==> config.mk <==
export PLATFORM = asap7
export DESIGN_NAME = cpu_ctrl_fsm
export DESIGN_NICKNAME = d
export VERILOG_FILES = /design/src/rtl/cpu_ctrl_pkg.sv /design/src/rtl/cpu_ctrl_decode.sv /design/src/rtl/cpu_ctrl_fsm.sv
export SDC_FILE = /design/constraint.sdc
export NUM_CORES = 1
export LEC_CHECK = 0
export BUFFER_PORTS_ARGS = -buffer_cell BUFx2_ASAP7_75t_R
export CAP_MARGIN = 20
export CORE_MARGIN = 3
export CORE_UTILIZATION = 44
export CORNER = TC
export DETAILED_ROUTE_END_ITERATION = 7
export PLACE_DENSITY = 0.77
export RECOVER_POWER = 25
export SLEW_MARGIN = 20
export SYNTH_ARGS = -nofsm -noshare
export SYNTH_HDL_FRONTEND = slang
export SYNTH_SLANG_ARGS = --single-unit
export TNS_END_PERCENT = 30
==> constraint.sdc <==
# times in ps, capacitances in fF
create_clock -name clk -period 220 [get_ports clk]
set_input_delay 22 -clock clk [delete_from_list [all_inputs] [get_ports clk]]
set_output_delay 22 -clock clk [all_outputs]
set_load 2 [all_outputs]
==> src/rtl/cpu_ctrl_pkg.sv <==
// Shared definitions for the multicycle CPU control unit.
// Contents: controller state enum, instruction class/subclass codes,
// ALU function-select and register-select codes, and the strobe bundle
// passed from the state decoder to the top level.
package cpu_ctrl_pkg;

  typedef enum logic [4:0] {
    ST_RST, ST_F0, ST_F1, ST_F2, ST_F3, ST_DEC,
    ST_E0, ST_E1,
    ST_L0, ST_L1, ST_L2, ST_L3,
    ST_S0, ST_S1, ST_S2, ST_S3,
    ST_B0, ST_B1,
    ST_HALT
  } state_e;

  // irContr[6] selects ALU vs. memory/control class; [5:4] picks the subclass
  localparam logic       CLS_ALU    = 1'b0;
  localparam logic [1:0] SUB_LOAD   = 2'b00;
  localparam logic [1:0] SUB_STORE  = 2'b01;
  localparam logic [1:0] SUB_BRANCH = 2'b10;
  localparam logic [1:0] SUB_HALT   = 2'b11;

  localparam logic [1:0] FN_IR   = 2'b00;
  localparam logic [1:0] FN_ADD  = 2'b01;
  localparam logic [1:0] FN_PASS = 2'b10;

  localparam logic [1:0] SEL_RB   = 2'b00;
  localparam logic [1:0] SEL_RX   = 2'b01;
  localparam logic [1:0] SEL_RDST = 2'b10;

  typedef struct packed {
    logic       rd;
    logic       wr;
    logic       LPC;
    logic       TPC;
    logic       LT;
    logic       TT;
    logic       LMAR;
    logic       TMAR;
    logic       LIR;
    logic       RMDRExt;
    logic       RMDRInt;
    logic       TMDR2X;
    logic       TMDR2Ext;
    logic       TMDR2IR;
    logic       LMDR;
    logic       LregY;
    logic       T1;
    logic       Lflag;
    logic       PCrst;
    logic [1:0] fnSel;
    logic [1:0] selreg;
    logic       mem_rd;
    logic       mem_wr;
    logic       halted;
  } strobes_t;

endpackage

==> src/rtl/cpu_ctrl_decode.sv <==
// State-to-strobe decoder for the CPU control unit.
// Ports:
//   state_i   current registered controller state
//   mem_rdy_i memory completion; gates LIR in F3 and LMDR in L2
//   strb_o    full set of datapath / memory strobes for this cycle
module cpu_ctrl_decode
  import cpu_ctrl_pkg::*;
(
  input  state_e   state_i,
  input  logic     mem_rdy_i,
  output strobes_t strb_o
);

  always_comb begin
    strb_o = '0;
    case (state_i)
      ST_RST: strb_o.PCrst = 1'b1;
      ST_F0: begin
        strb_o.TPC   = 1'b1;
        strb_o.fnSel = FN_PASS;
        strb_o.LMAR  = 1'b1;
      end
      ST_F1: begin
        strb_o.TPC   = 1'b1;
        strb_o.LregY = 1'b1;
      end
      ST_F2: begin
        strb_o.T1    = 1'b1;
        strb_o.fnSel = FN_ADD;
        strb_o.LPC   = 1'b1;
      end
      ST_F3: begin
        strb_o.TMAR   = 1'b1;
        strb_o.mem_rd = 1'b1;
        // IR may only capture the bus in the cycle memory actually delivers
        strb_o.LIR    = mem_rdy_i;
      end
      ST_E0, ST_L0, ST_S0: begin
        // E0 reads rx, L0/S0 read rb; the rest is identical
        strb_o.selreg = (state_i == ST_E0) ? SEL_RX : SEL_RB;
        strb_o.rd     = 1'b1;
        strb_o.LregY  = 1'b1;
      end
      ST_E1: begin
        strb_o.selreg = SEL_RB;
        strb_o.rd     = 1'b1;
        strb_o.fnSel  = FN_IR;
        strb_o.wr     = 1'b1;
        strb_o.Lflag  = 1'b1;
      end
      ST_L1, ST_S1: begin
        strb_o.selreg = SEL_RX;
        strb_o.rd     = 1'b1;
        strb_o.fnSel  = FN_ADD;
        strb_o.LMAR   = 1'b1;
      end
      ST_L2: begin
        strb_o.TMAR    = 1'b1;
        strb_o.mem_rd  = 1'b1;
        strb_o.RMDRExt = 1'b1;
        strb_o.LMDR    = mem_rdy_i;
      end
      ST_L3: begin
        strb_o.TMDR2X = 1'b1;
        strb_o.fnSel  = FN_PASS;
        strb_o.wr     = 1'b1;
      end
      ST_S2: begin
        strb_o.selreg  = SEL_RDST;
        strb_o.rd      = 1'b1;
        strb_o.fnSel   = FN_PASS;
        strb_o.RMDRInt = 1'b1;
        strb_o.LMDR    = 1'b1;
      end
      ST_S3: begin
        strb_o.TMAR     = 1'b1;
        strb_o.TMDR2Ext = 1'b1;
        strb_o.mem_wr   = 1'b1;
      end
      ST_B0: begin
        strb_o.TPC   = 1'b1;
        strb_o.LregY = 1'b1;
      end
      ST_B1: begin
        strb_o.selreg = SEL_RB;
        strb_o.rd     = 1'b1;
        strb_o.fnSel  = FN_ADD;
        strb_o.LPC    = 1'b1;
      end
      ST_HALT: strb_o.halted = 1'b1;
      default: strb_o = '0;
    endcase
  end

endmodule

==> src/rtl/cpu_ctrl_fsm.sv <==
// Multicycle CPU control unit: fetch / decode / execute sequencer for
// ALU, LOAD, STORE, BRANCH and HALT, with a mem_rdy handshake.
// Ports:
//   clk, rst      clock and synchronous active-high reset
//   irContr       IR[15:9] (class bit, subclass / ALU function)
//   Dcondn        branch condition
//   mem_rdy       external memory completes this cycle
//   rd, wr        register bank read / write enables
//   LPC..PCrst    datapath load / transfer strobes
//   fnSel, selreg ALU function select and register select
//   mem_rd/mem_wr external memory strobes, held until mem_rdy
//   halted        high while halted
module cpu_ctrl_fsm
  import cpu_ctrl_pkg::*;
(
  input  logic       clk,
  input  logic       rst,
  input  logic [6:0] irContr,
  input  logic       Dcondn,
  input  logic       mem_rdy,
  output logic       rd,
  output logic       wr,
  output logic       LPC,
  output logic       TPC,
  output logic       LT,
  output logic       TT,
  output logic       LMAR,
  output logic       TMAR,
  output logic       LIR,
  output logic       RMDRExt,
  output logic       RMDRInt,
  output logic       TMDR2X,
  output logic       TMDR2Ext,
  output logic       TMDR2IR,
  output logic       LMDR,
  output logic       LregY,
  output logic       T1,
  output logic       Lflag,
  output logic       PCrst,
  output logic [1:0] fnSel,
  output logic [1:0] selreg,
  output logic       mem_rd,
  output logic       mem_wr,
  output logic       halted
);

  state_e   state_q, state_d;
  strobes_t strb;

  // The ALU function bits go straight from IR to the datapath
  logic unused_ir;
  assign unused_ir = ^irContr[3:0];

  always_comb begin
    state_d = state_q;
    case (state_q)
      ST_RST:  state_d = ST_F0;
      ST_F0:   state_d = ST_F1;
      ST_F1:   state_d = ST_F2;
      ST_F2:   state_d = ST_F3;
      ST_F3:   state_d = mem_rdy ? ST_DEC : ST_F3;
      ST_DEC: begin
        if (irContr[6] == CLS_ALU) begin
          state_d = ST_E0;
        end else begin
          case (irContr[5:4])
            SUB_LOAD:   state_d = ST_L0;
            SUB_STORE:  state_d = ST_S0;
            SUB_BRANCH: state_d = Dcondn ? ST_B0 : ST_F0;
            default:    state_d = ST_HALT;
          endcase
        end
      end
      ST_E0:   state_d = ST_E1;
      ST_E1:   state_d = ST_F0;
      ST_L0:   state_d = ST_L1;
      ST_L1:   state_d = ST_L2;
      ST_L2:   state_d = mem_rdy ? ST_L3 : ST_L2;
      ST_L3:   state_d = ST_F0;
      ST_S0:   state_d = ST_S1;
      ST_S1:   state_d = ST_S2;
      ST_S2:   state_d = ST_S3;
      ST_S3:   state_d = mem_rdy ? ST_F0 : ST_S3;
      ST_B0:   state_d = ST_B1;
      ST_B1:   state_d = ST_F0;
      ST_HALT: state_d = ST_HALT;
      default: state_d = ST_RST;
    endcase
  end

  always_ff @(posedge clk) begin
    if (rst) state_q <= ST_RST;
    else     state_q <= state_d;
  end

  cpu_ctrl_decode u_decode (
    .state_i   (state_q),
    .mem_rdy_i (mem_rdy),
    .strb_o    (strb)
  );

  assign rd       = strb.rd;
  assign wr       = strb.wr;
  assign LPC      = strb.LPC;
  assign TPC      = strb.TPC;
  assign LT       = strb.LT;
  assign TT       = strb.TT;
  assign LMAR     = strb.LMAR;
  assign TMAR     = strb.TMAR;
  assign LIR      = strb.LIR;
  assign RMDRExt  = strb.RMDRExt;
  assign RMDRInt  = strb.RMDRInt;
  assign TMDR2X   = strb.TMDR2X;
  assign TMDR2Ext = strb.TMDR2Ext;
  assign TMDR2IR  = strb.TMDR2IR;
  assign LMDR     = strb.LMDR;
  assign LregY    = strb.LregY;
  assign T1       = strb.T1;
  assign Lflag    = strb.Lflag;
  assign PCrst    = strb.PCrst;
  assign fnSel    = strb.fnSel;
  assign selreg   = strb.selreg;
  assign mem_rd   = strb.mem_rd;
  assign mem_wr   = strb.mem_wr;
  assign halted   = strb.halted;

endmodule

==> flow_summary.json, run 1 <==
{
  "clock_sinks": 5,
  "root_buffer": "BUFx2",
  "final.fill_count": 140,
  "route.m3.wl_um": 172,
  "synth_compound_area_share_pct": 30.2,
  "synth-simple-area-share_pct": 38.0,
  "vias": 1143,
  "syn_inst": 105,
  "leakagePower_uw": 0.0233,
  "cp.required_ps": 198,
  "cts_tree": "built",
  "overflow": 0,
  "wl_per_cell_um": 1.97,
  "nets": 164,
  "synthDistinctLibCells": 26,
  "yosysWarningCount": 1,
  "crit_fanout": 5,
  "failed_checks": "negative setup slack",
  "antennaDiodeCount": 0,
  "die_x_um": 11.1,
  "arrival_ps": 232,
  "avgSynthCellArea_sq_um": 0.108,
  "synth_xor_area_share_pct": 4.25,
  "std_cell_rows": 17,
  "drive_above_1_share_pct": 67.1,
  "maxSlewHeadroom_pct": 82.0,
  "cts_buffers": 3,
  "r2r-start": "state_q[3]$_SDFF_PP0_",
  "cp_num_cells": 5,
  "syn_to_final_growth_pct": 55.5,
  "drt_wl_total_um": 367,
  "top_register": "state_q",
  "clock_latency_ps": 35,
  "rsz0062_at_grt": "yes",
  "drt-m2-wl_um": 119,
  "path_class": "reg2out",
  "viasPerCell": 6.15,
  "dr_wl_m4_um": 50,
  "dr.pass1.iters": 4,
  "cp_top_family": "flip-flops",
  "cp_slowest_cell": "DFFHQNx2",
  "fmax_mhz": 3940,
  "dieArea_sq_um": 123,
  "setup_viol": 22,
  "final_core_util_pct": 76.4,
  "path_buf_inv": 2,
  "cts_buffer_depth": 2,
  "core_region_area_sq_um": 23.1,
  "drv_cap": 0,
  "power_density_nw_per_um2": 22300,
  "dpl_cell_area_sq_um": 15.4,
  "rrSetupSlack_ps": -13,
  "path_clk_slew_ps": 12,
  "grt_pass1_vias": 1095,
  "portBuffers": 29,
  "postCtsHoldBufs": 0,
  "worstReg2RegEnd": "state_q[0]$_SDFF_PP0_",
  "seq_area_frac_synth_pct": 12.9,
  "synth_area_sq_um": 11.3,
  "reg_top3": "state_q x5",
  "power_uw": 393,
  "track_usage_pct": 3.57,
  "final_area_sq_um": 17.6,
  "start_kind": "flop",
  "hpwl_um": 292,
  "crit_end": "fnSel[1]",
  "synthAdderAreaFrac_pct": 0,
  "min_path_type": "in2reg",
  "fin_skew_ps": 1.79,
  "grt_max_degree": 15,
  "synth_comb_area_leader": "simple AND/OR/NAND/NOR gates",
  "dr.first_iter.drc_count": 33,
  "layout_common_cells": "BUFx3 (27), BUFx6f (16), AND3x1 (15), BUFx2 (12), OA21x2 (10)",
  "start_util_pct": 49.1,
  "critPathLaunch": "state_q[3]$_SDFF_PP0_",
  "ys_ff_latch": 5,
  "io_pins": 37,
  "ant_nets": 0,
  "status": "finished, violations left",
  "worstSetupEndpointType": "output pin",
  "final_common_cell": "BUFx3",
  "drc": 0,
  "setup_slack_ps": -34.0,
  "globalplace.congestion": 0.486,
  "ir_worst_vdd_mv": 10.3,
  "period_needed_ps": 254,
  "report.final.slew_viol_count": 0,
  "worst_pin_slew_ps": 57.5,
  "hold_viol_final": 0,
  "largest_register_ffs": 5,
  "critPathMaxStageDelay_ps": 75,
  "htreeDepth": 1,
  "grt_pass1_wl_um": 565,
  "die_h_um": 11.1,
  "cp_cell_sequence": "AND2x4, BUFx3, AO32x1, AND2x2, BUFx6f",
  "post-route-period-util_pct": 115,
  "r2r_cells": 4
}
==> cells in the mapped netlist (all sizes together) <==
library cell  number  share of area (%)
AO221              1                1.3
AO21               6                4.6
NOR2               3                2.3
AND4               5                4.5
TIELO              1               0.39
XOR2               3                4.2
AND3              15                 12
AND2              13                 11
DFFHQN             5                 13
AOI221             1                1.8
BUF               12                9.7
OR2                4                3.1
AND5               2                3.6
OA211              5                5.1
NAND2              2                1.5
AOI211             1                1.5
OA21              10                9.0
AO32               1                1.0
INV               11                4.6
OR3                1               0.77
OA31               3                5.8
==> stage by stage <==
| step | setup WS [ps] | cells | setup TNS (ps) | hold WS, ps |
|---|---|---|---|---|
| after floorplan | -2.39 | 107 | -2.39 | 43.2 |
| after global placement | -5.93 | 178 | -21.8 | 61.5 |
| after detailed placement | -9.18 | 178 | -41.8 | 62.9 |
| after CTS | -31.8 | 185 | -379 | 22.3 |
| after global routing | -39.4 | 186 | -591 | 22.1 |
| final | -34.0 | 186 | -448 | 21.8 |
==> worst min-delay path: stages <==
cell    delay (ps)
BUFx2           14
NOR2x1          16
OA21x2          20
==> worst min-delay path by stage <==
stage          start               endpoint  slack (ps)  cells after the start
2_1_floorplan    rst  state_q[2]$_SDFF_PP0_          43                      2
3_3_place_gp     rst  state_q[2]$_SDFF_PP0_          61                      3
3_5_place_dp     rst  state_q[4]$_SDFF_PP0_          63                      3
4_1_cts          rst  state_q[3]$_SDFF_PP0_          22                      3
5_1_grt          rst  state_q[3]$_SDFF_PP0_          22                      3
6_report         rst  state_q[3]$_SDFF_PP0_          22                      3
==> metal layers <==
metal / up-vias / share of wire [%] / GRT usage, %
M7: - / 0 / 0
M6: 0 / 0 / 0
M5: 0 / 6.8 / 1.83
M4: 16 / 14 / 1.72
M3: 85 / 47 / 7.07
M2: 586 / 32 / 6.79
M1: 456 / - / -
==> logic make-up after synthesis <==
| logic type | Yosys count |
|---|---|
| compound gates | 28 |
| xor+xnor | 3 |
| buf+inv | 23 |
| flops | 5 |
| other cells | 1 |
| simple gates | 45 |
==> final cells by class <==
type / count / area [sq um] / area share, %
clock buffers: 4 / 0.292 / 1.66
inverters: 11 / 0.569 / 3.23
multi-input cells: 76 / 8.50 / 48.3
flip-flops and latches: 5 / 1.47 / 8.36
well taps: 34 / 0.991 / 5.63
tie cells: 3 / 0.131 / 0.745
repair buffers: 53 / 5.66 / 32.1
==> where the power goes <==
group | internal [uW] | switching [uW]
clock | 18.2 | 10.9
combinational | 181 | 137
sequential | 40.7 | 5.84
total | 240 | 153
==> timing repair <==
| item | CTS | global route |
|---|---|---|
| gates resized for setup | 40 | 8 |
| setup endpoints to repair | 20 | 28 |
| setup buffers | 4 | 1 |
| pin swaps | 12 | 8 |
No activity file was read; power rests on OpenSTA's default activity.
==> run 2: changes to the inputs <==
--- a/config.mk
+++ b/config.mk
@@ -5,13 +5,13 @@
 export SDC_FILE = /design/constraint.sdc
 export NUM_CORES = 1
 export LEC_CHECK = 0
-export BUFFER_PORTS_ARGS = -buffer_cell BUFx2_ASAP7_75t_R
 export CAP_MARGIN = 20
 export CORE_MARGIN = 3
-export CORE_UTILIZATION = 44
+export CORE_UTILIZATION = 50
 export CORNER = TC
 export DETAILED_ROUTE_END_ITERATION = 7
-export PLACE_DENSITY = 0.77
+export DONT_BUFFER_PORTS = 1
+export PLACE_DENSITY = 0.7
 export RECOVER_POWER = 25
 export SLEW_MARGIN = 20
 export SYNTH_ARGS = -nofsm -noshare
==> constraint.sdc (replaced) <==
# times in ps, capacitances in fF
create_clock -name clk -period 220 [get_ports clk]
set_input_delay 33 -clock clk [delete_from_list [all_inputs] [get_ports clk]]
set_output_delay 33 -clock clk [all_outputs]
set_load 2 [all_outputs]
==> flow_summary.json, run 2 (synthesis results as in run 1) <==
{
  "maxSlewHeadroom_pct": 85.2,
  "cts_buffers": 3,
  "cts_buffer_depth": 2,
  "die_h_um": 10.8,
  "largest_register_ffs": 5,
  "m2_usage_pct": 5.46,
  "hold_viol_final": 0,
  "dp_slack_ps": -8.40,
  "arrival_ps": 221,
  "power_density_nw_per_um2": 23400,
  "failed_checks": "negative setup slack",
  "worst_pin_slew_ps": 47.2,
  "leakagePower_uw": 0.0174,
  "min_path_type": "in2reg",
  "start_util_pct": 55.8,
  "reg_top3": "state_q x5",
  "fmax_mhz": 3930,
  "root_buffer": "BUFx2",
  "path_class": "reg2out",
  "hpwl_um": 254,
  "drc": 0,
  "period_needed_ps": 254,
  "start_kind": "flop",
  "place_inst": 146,
  "use_m3_pct": 5.80,
  "track_usage_pct": 3.16,
  "final_cell_count_no_fill": 159,
  "dieArea_sq_um": 116,
  "fin_skew_ps": 1.68,
  "wl_per_cell_um": 2.01,
  "cp.required_ps": 187,
  "dr.first_iter.drc_count": 47,
  "clock_sinks": 5,
  "drt_wl_total_um": 319,
  "report.final.slew_viol_count": 0,
  "die_x_um": 10.8,
  "std_cell_rows": 16,
  "worstSetupEndpointType": "output pin",
  "clock_latency_ps": 36,
  "setup_viol": 24,
  "cp_slowest_cell": "DFFHQNx1",
  "whs_ps": 17.0,
  "rsz0062_at_grt": "yes",
  "drv_cap": 0,
  "status": "finished, violations left",
  "core_region_area_sq_um": 20.3,
  "top_register": "state_q",
  "ant_nets": 0,
  "dr.pass1.iters": 3,
  "ir_worst_vdd_mv": 8.56,
  "grt_max_degree": 14,
  "crit_fanout": 7,
  "setup_slack_ps": -34.5,
  "post-route-period-util_pct": 116,
  "grtUsagem4_pct": 2.13,
  "cts_tree": "built",
  "grt_pass1_wl_um": 450,
  "final_common_cell": "BUFx3",
  "syn_to_final_growth_pct": 33.6,
  "viasPerCell": 6.57,
  "htreeDepth": 1,
  "layout_common_cells": "BUFx3 (23), OA21x2 (10), AND3x1 (9), AND2x2 (8)",
  "path_clk_slew_ps": 12,
  "globalplace.congestion": 0.486,
  "final_core_util_pct": 74.6,
  "vias": 1044,
  "antennaDiodeCount": 0,
  "overflow": 0,
  "drive_above_1_share_pct": 67.7,
  "portBuffers": 0,
  "busiest_layer": "M3",
  "rrSetupSlack_ps": -11,
  "cp_cell_sequence": "BUFx6f, AND2x4, AND2x4, OA21x2, OA21x2",
  "critPathMaxStageDelay_ps": 62,
  "io_pins": 37,
  "grt_pass1_vias": 909,
  "nets": 139
}
run 2: cell types whose count changed in the layout (fill, tap and decap cells not counted), sizes merged:
cell and delta:
BUF -25
run 2: repair_timing:
item | in CTS | in global routing
pin swaps | 8 | 6
hold buffers | 0 | 0
setup buffers | 3 | 6
setup endpoints to repair | 21 | 25
resized for setup | 14 | 6
run 2: cell type report:
| class | instances | area (sq um) |
|---|---|---|
| inverter | 11 | 0.583 |
| fill | 100 | 5.16 |
| tap | 32 | 0.933 |
| multi-input combinational | 76 | 8.97 |
| tie | 3 | 0.131 |
| timing repair buffer | 28 | 2.74 |
| sequential | 5 | 1.49 |
| clock buffer | 4 | 0.292 |
run 2: where the power goes:
| part | total, uW | switching, uW | internal (uW) |
|---|---|---|---|
| Combinational | 270 | 121 | 149 |
| Clock | 29.0 | 10.8 | 18.2 |
| Sequential | 54.5 | 13.0 | 41.5 |
| Total | 354 | 144 | 209 |
run 2: final timing paths:
| check | startpoint | endpoint | depth (start not counted) |
|---|---|---|---|
| worst max-delay path | state_q[2]$_SDFF_PP0_ | LregY | 5 |
| worst min-delay path | rst | state_q[4]$_SDFF_PP0_ | 2 |
| worst max register to register | state_q[0]$_SDFF_PP0_ | state_q[0]$_SDFF_PP0_ | 6 |
| worst min register to register | state_q[3]$_SDFF_PP0_ | state_q[3]$_SDFF_PP0_ | 3 |
run 2: stage by stage:
step	total power [uW]	TNS, ps	area [sq um]
after floorplan	234	-8.43	11.5
after global placement	284	-6.53	13.3
after detailed placement	286	-8.81	13.3
after CTS	334	-472	14.5
after global routing	369	-593	15.1
final	354	-450	15.1
run 2: critical path, delay by kind of cell (launching register included):
family                 cells  cell delay (ps)
AO/OA/AOI/OAI              2               52
buffers and inverters      1               27
flip-flops                 1               62
AND/OR/NAND/NOR            2               43
run 2: routing by layer:
metal	vias up	routed length, um
M4	20	60
M1	406	-
M5	0	28
M3	94	139
M7	-	0
M2	524	91
M6	0	0
==> run 3: changes to the inputs <==
--- a/config.mk
+++ b/config.mk
@@ -7,11 +7,11 @@
 export LEC_CHECK = 0
 export CAP_MARGIN = 20
 export CORE_MARGIN = 3
-export CORE_UTILIZATION = 50
+export CORE_UTILIZATION = 46
 export CORNER = TC
 export DETAILED_ROUTE_END_ITERATION = 7
 export DONT_BUFFER_PORTS = 1
-export PLACE_DENSITY = 0.7
+export PLACE_DENSITY = 0.66
 export RECOVER_POWER = 25
 export SLEW_MARGIN = 20
 export SYNTH_ARGS = -nofsm -noshare
==> flow_summary.json, run 3 (synthesis results as in run 1) <==
{
  "dr.first_iter.drc_count": 7,
  "reg_top3": "state_q x5",
  "path_class": "reg2out",
  "min-delay-start": "irContr[6]",
  "grt_pass1_vias": 1039,
  "antennaDiodeCount": 0,
  "top_register": "state_q",
  "globalplace.congestion": 0.501,
  "portBuffers": 0,
  "dieArea_sq_um": 120,
  "std_cell_rows": 17,
  "arrival_ps": 221,
  "seqPwrFrac_pct": 15.2,
  "dr_wl_m4_um": 52,
  "clkPwrFrac_pct": 8.0,
  "worstReg2RegEnd": "state_q[0]$_SDFF_PP0_",
  "r2r_cells": 6,
  "core_region_area_sq_um": 22.6,
  "io_pins": 37,
  "clock_sinks": 5,
  "leakagePower_uw": 0.0198,
  "setup_slack_ps": -33.8,
  "largest_register_ffs": 5,
  "r2r-start": "state_q[2]$_SDFF_PP0_",
  "worstSetupEndpointType": "output pin",
  "cp_slowest_cell": "DFFHQNx2",
  "path_clk_slew_ps": 12,
  "drv_cap": 0,
  "layout_common_cells": "BUFx3 (32), AND3x1 (11), OA21x2 (10), AND2x2 (7), BUFx6f (7)",
  "syn_to_final_growth_pct": 40.9,
  "root_buffer": "BUFx2",
  "clock_latency_ps": 36,
  "die_x_um": 11.0,
  "min_path_type": "in2reg",
  "ir_worst_vdd_mv": 9.78,
  "tns_ps": -555,
  "final.fill_count": 123,
  "period_needed_ps": 254,
  "start_util_pct": 50.2,
  "p_int_uw": 216,
  "cts_tree": "built",
  "status": "finished, violations left",
  "htreeDepth": 1,
  "postCtsHoldBufs": 0,
  "hold_viol_final": 0,
  "busiest_layer": "M2",
  "rrSetupSlack_ps": -18,
  "power_uw": 363,
  "crit_fanout": 8,
  "switchingPower_uw": 146,
  "cp.required_ps": 187,
  "viasPerCell": 6.29,
  "drt-m2-wl_um": 131,
  "hold_path_end": "state_q[3]$_SDFF_PP0_",
  "fmax_mhz": 3940,
  "power_density_nw_per_um2": 22700,
  "wl_per_cell_um": 2.02,
  "maxSlewHeadroom_pct": 83.5,
  "cts_buffer_depth": 2,
  "dr.pass1.iters": 2,
  "overflow": 0,
  "drc": 0,
  "failed_checks": "negative setup slack",
  "fin_skew_ps": 1.57,
  "worst_pin_slew_ps": 52.8,
  "cts_buffers": 3,
  "cp_cell_sequence": "AND2x4, AND2x4, OA21x2, OA21x2",
  "m2_usage_pct": 6.61,
  "drt_wl_total_um": 348,
  "critPathMaxStageDelay_ps": 79,
  "grt_max_degree": 9,
  "final_common_cell": "BUFx3",
  "hpwl_um": 265,
  "route.m3.wl_um": 146,
  "seqCellArea_sq_um": 1.50,
  "nets": 150,
  "report.final.slew_viol_count": 0,
  "grtUsagem4_pct": 2.07,
  "grt_pass1_wl_um": 514,
  "ant_nets": 0,
  "multi_input_area_sq_um": 8.66,
  "hold_depth": 2,
  "vias": 1082,
  "whs_ps": 17.4,
  "die_h_um": 11.0,
  "track_usage_pct": 3.25,
  "setup_viol": 25,
  "rsz0062_at_grt": "yes",
  "pwr-share-comb_pct": 76.8,
  "use_m3_pct": 5.77,
  "sw_frac_of_total_pct": 40.4,
  "drive_above_1_share_pct": 68.1,
  "start_kind": "flop",
  "post-route-period-util_pct": 115
}
## run 3: how the worst max path moves through the flow
stage                     slack, ps                  start        to
after floorplan                  -3  state_q[3]$_SDFF_PP0_     LregY
after global placement          -12  state_q[1]$_SDFF_PP0_  fnSel[0]
after detailed placement        -13  state_q[1]$_SDFF_PP0_  fnSel[0]
after CTS                       -33  state_q[3]$_SDFF_PP0_     LregY
after global routing            -40  state_q[3]$_SDFF_PP0_      TMAR
final                           -34  state_q[3]$_SDFF_PP0_     LregY
## run 3: worst max-delay path, delay by kind of cell (launching register included)
| kind | cells | cell delay, ps |
|---|---|---|
| DFF | 1 | 79 |
| AOI/OAI and AO/OA | 2 | 52 |
| and+or+nand+nor | 2 | 53 |
## run 3: final cells by class
type                       count  share of cell area [%]
multi-input combinational     76                    54.2
timing repair buffer          39                    23.9
sequential                     5                    9.41
tap                           34                    6.21
inverter                      11                    3.56
clock buffer                   4                    1.83
tie                            3                   0.822
## run 3: power by group through the flow
| stage | clock network (uW) | logic, uW | registers (uW) |
|---|---|---|---|
| 2_1_floorplan | 0 | 182 | 51.9 |
| 5_1_grt | 30.4 | 290 | 55.8 |
| 4_1_cts | 29.0 | 269 | 54.6 |
| 6_report | 29.0 | 278 | 55.1 |
| 3_3_place_gp | 0 | 226 | 56.4 |
| 3_5_place_dp | 0 | 227 | 56.5 |
## run 3: what timing repair did
| action | 4_1_cts | 5_1_grt |
|---|---|---|
| gates resized for setup | 13 | 5 |
| setup buffers | 14 | 4 |
| setup endpoints to repair | 26 | 26 |
| pin swaps | 10 | 5 |
## run 3: per-stage QoR
step | setup WS, ps | util [%] | cells | cell area [sq um]
after detailed placement | -13.3 | 59.9 | 150 | 13.5
after CTS | -32.7 | 68.4 | 168 | 15.4
after global placement | -12.1 | 59.9 | 150 | 13.5
after floorplan | -3.03 | - | 107 | 11.5
after global routing | -40.0 | 70.8 | 172 | 16.0
final | -33.8 | 70.8 | 172 | 16.0
## run 3: metal layers
| layer | vias to the layer above | part of all wire [%] |
|---|---|---|
| M7 | - | 0 |
| M6 | 0 | 0 |
| M5 | 0 | 4.9 |
| M4 | 16 | 15 |
| M3 | 76 | 42 |
| M2 | 562 | 38 |
| M1 | 428 | - |
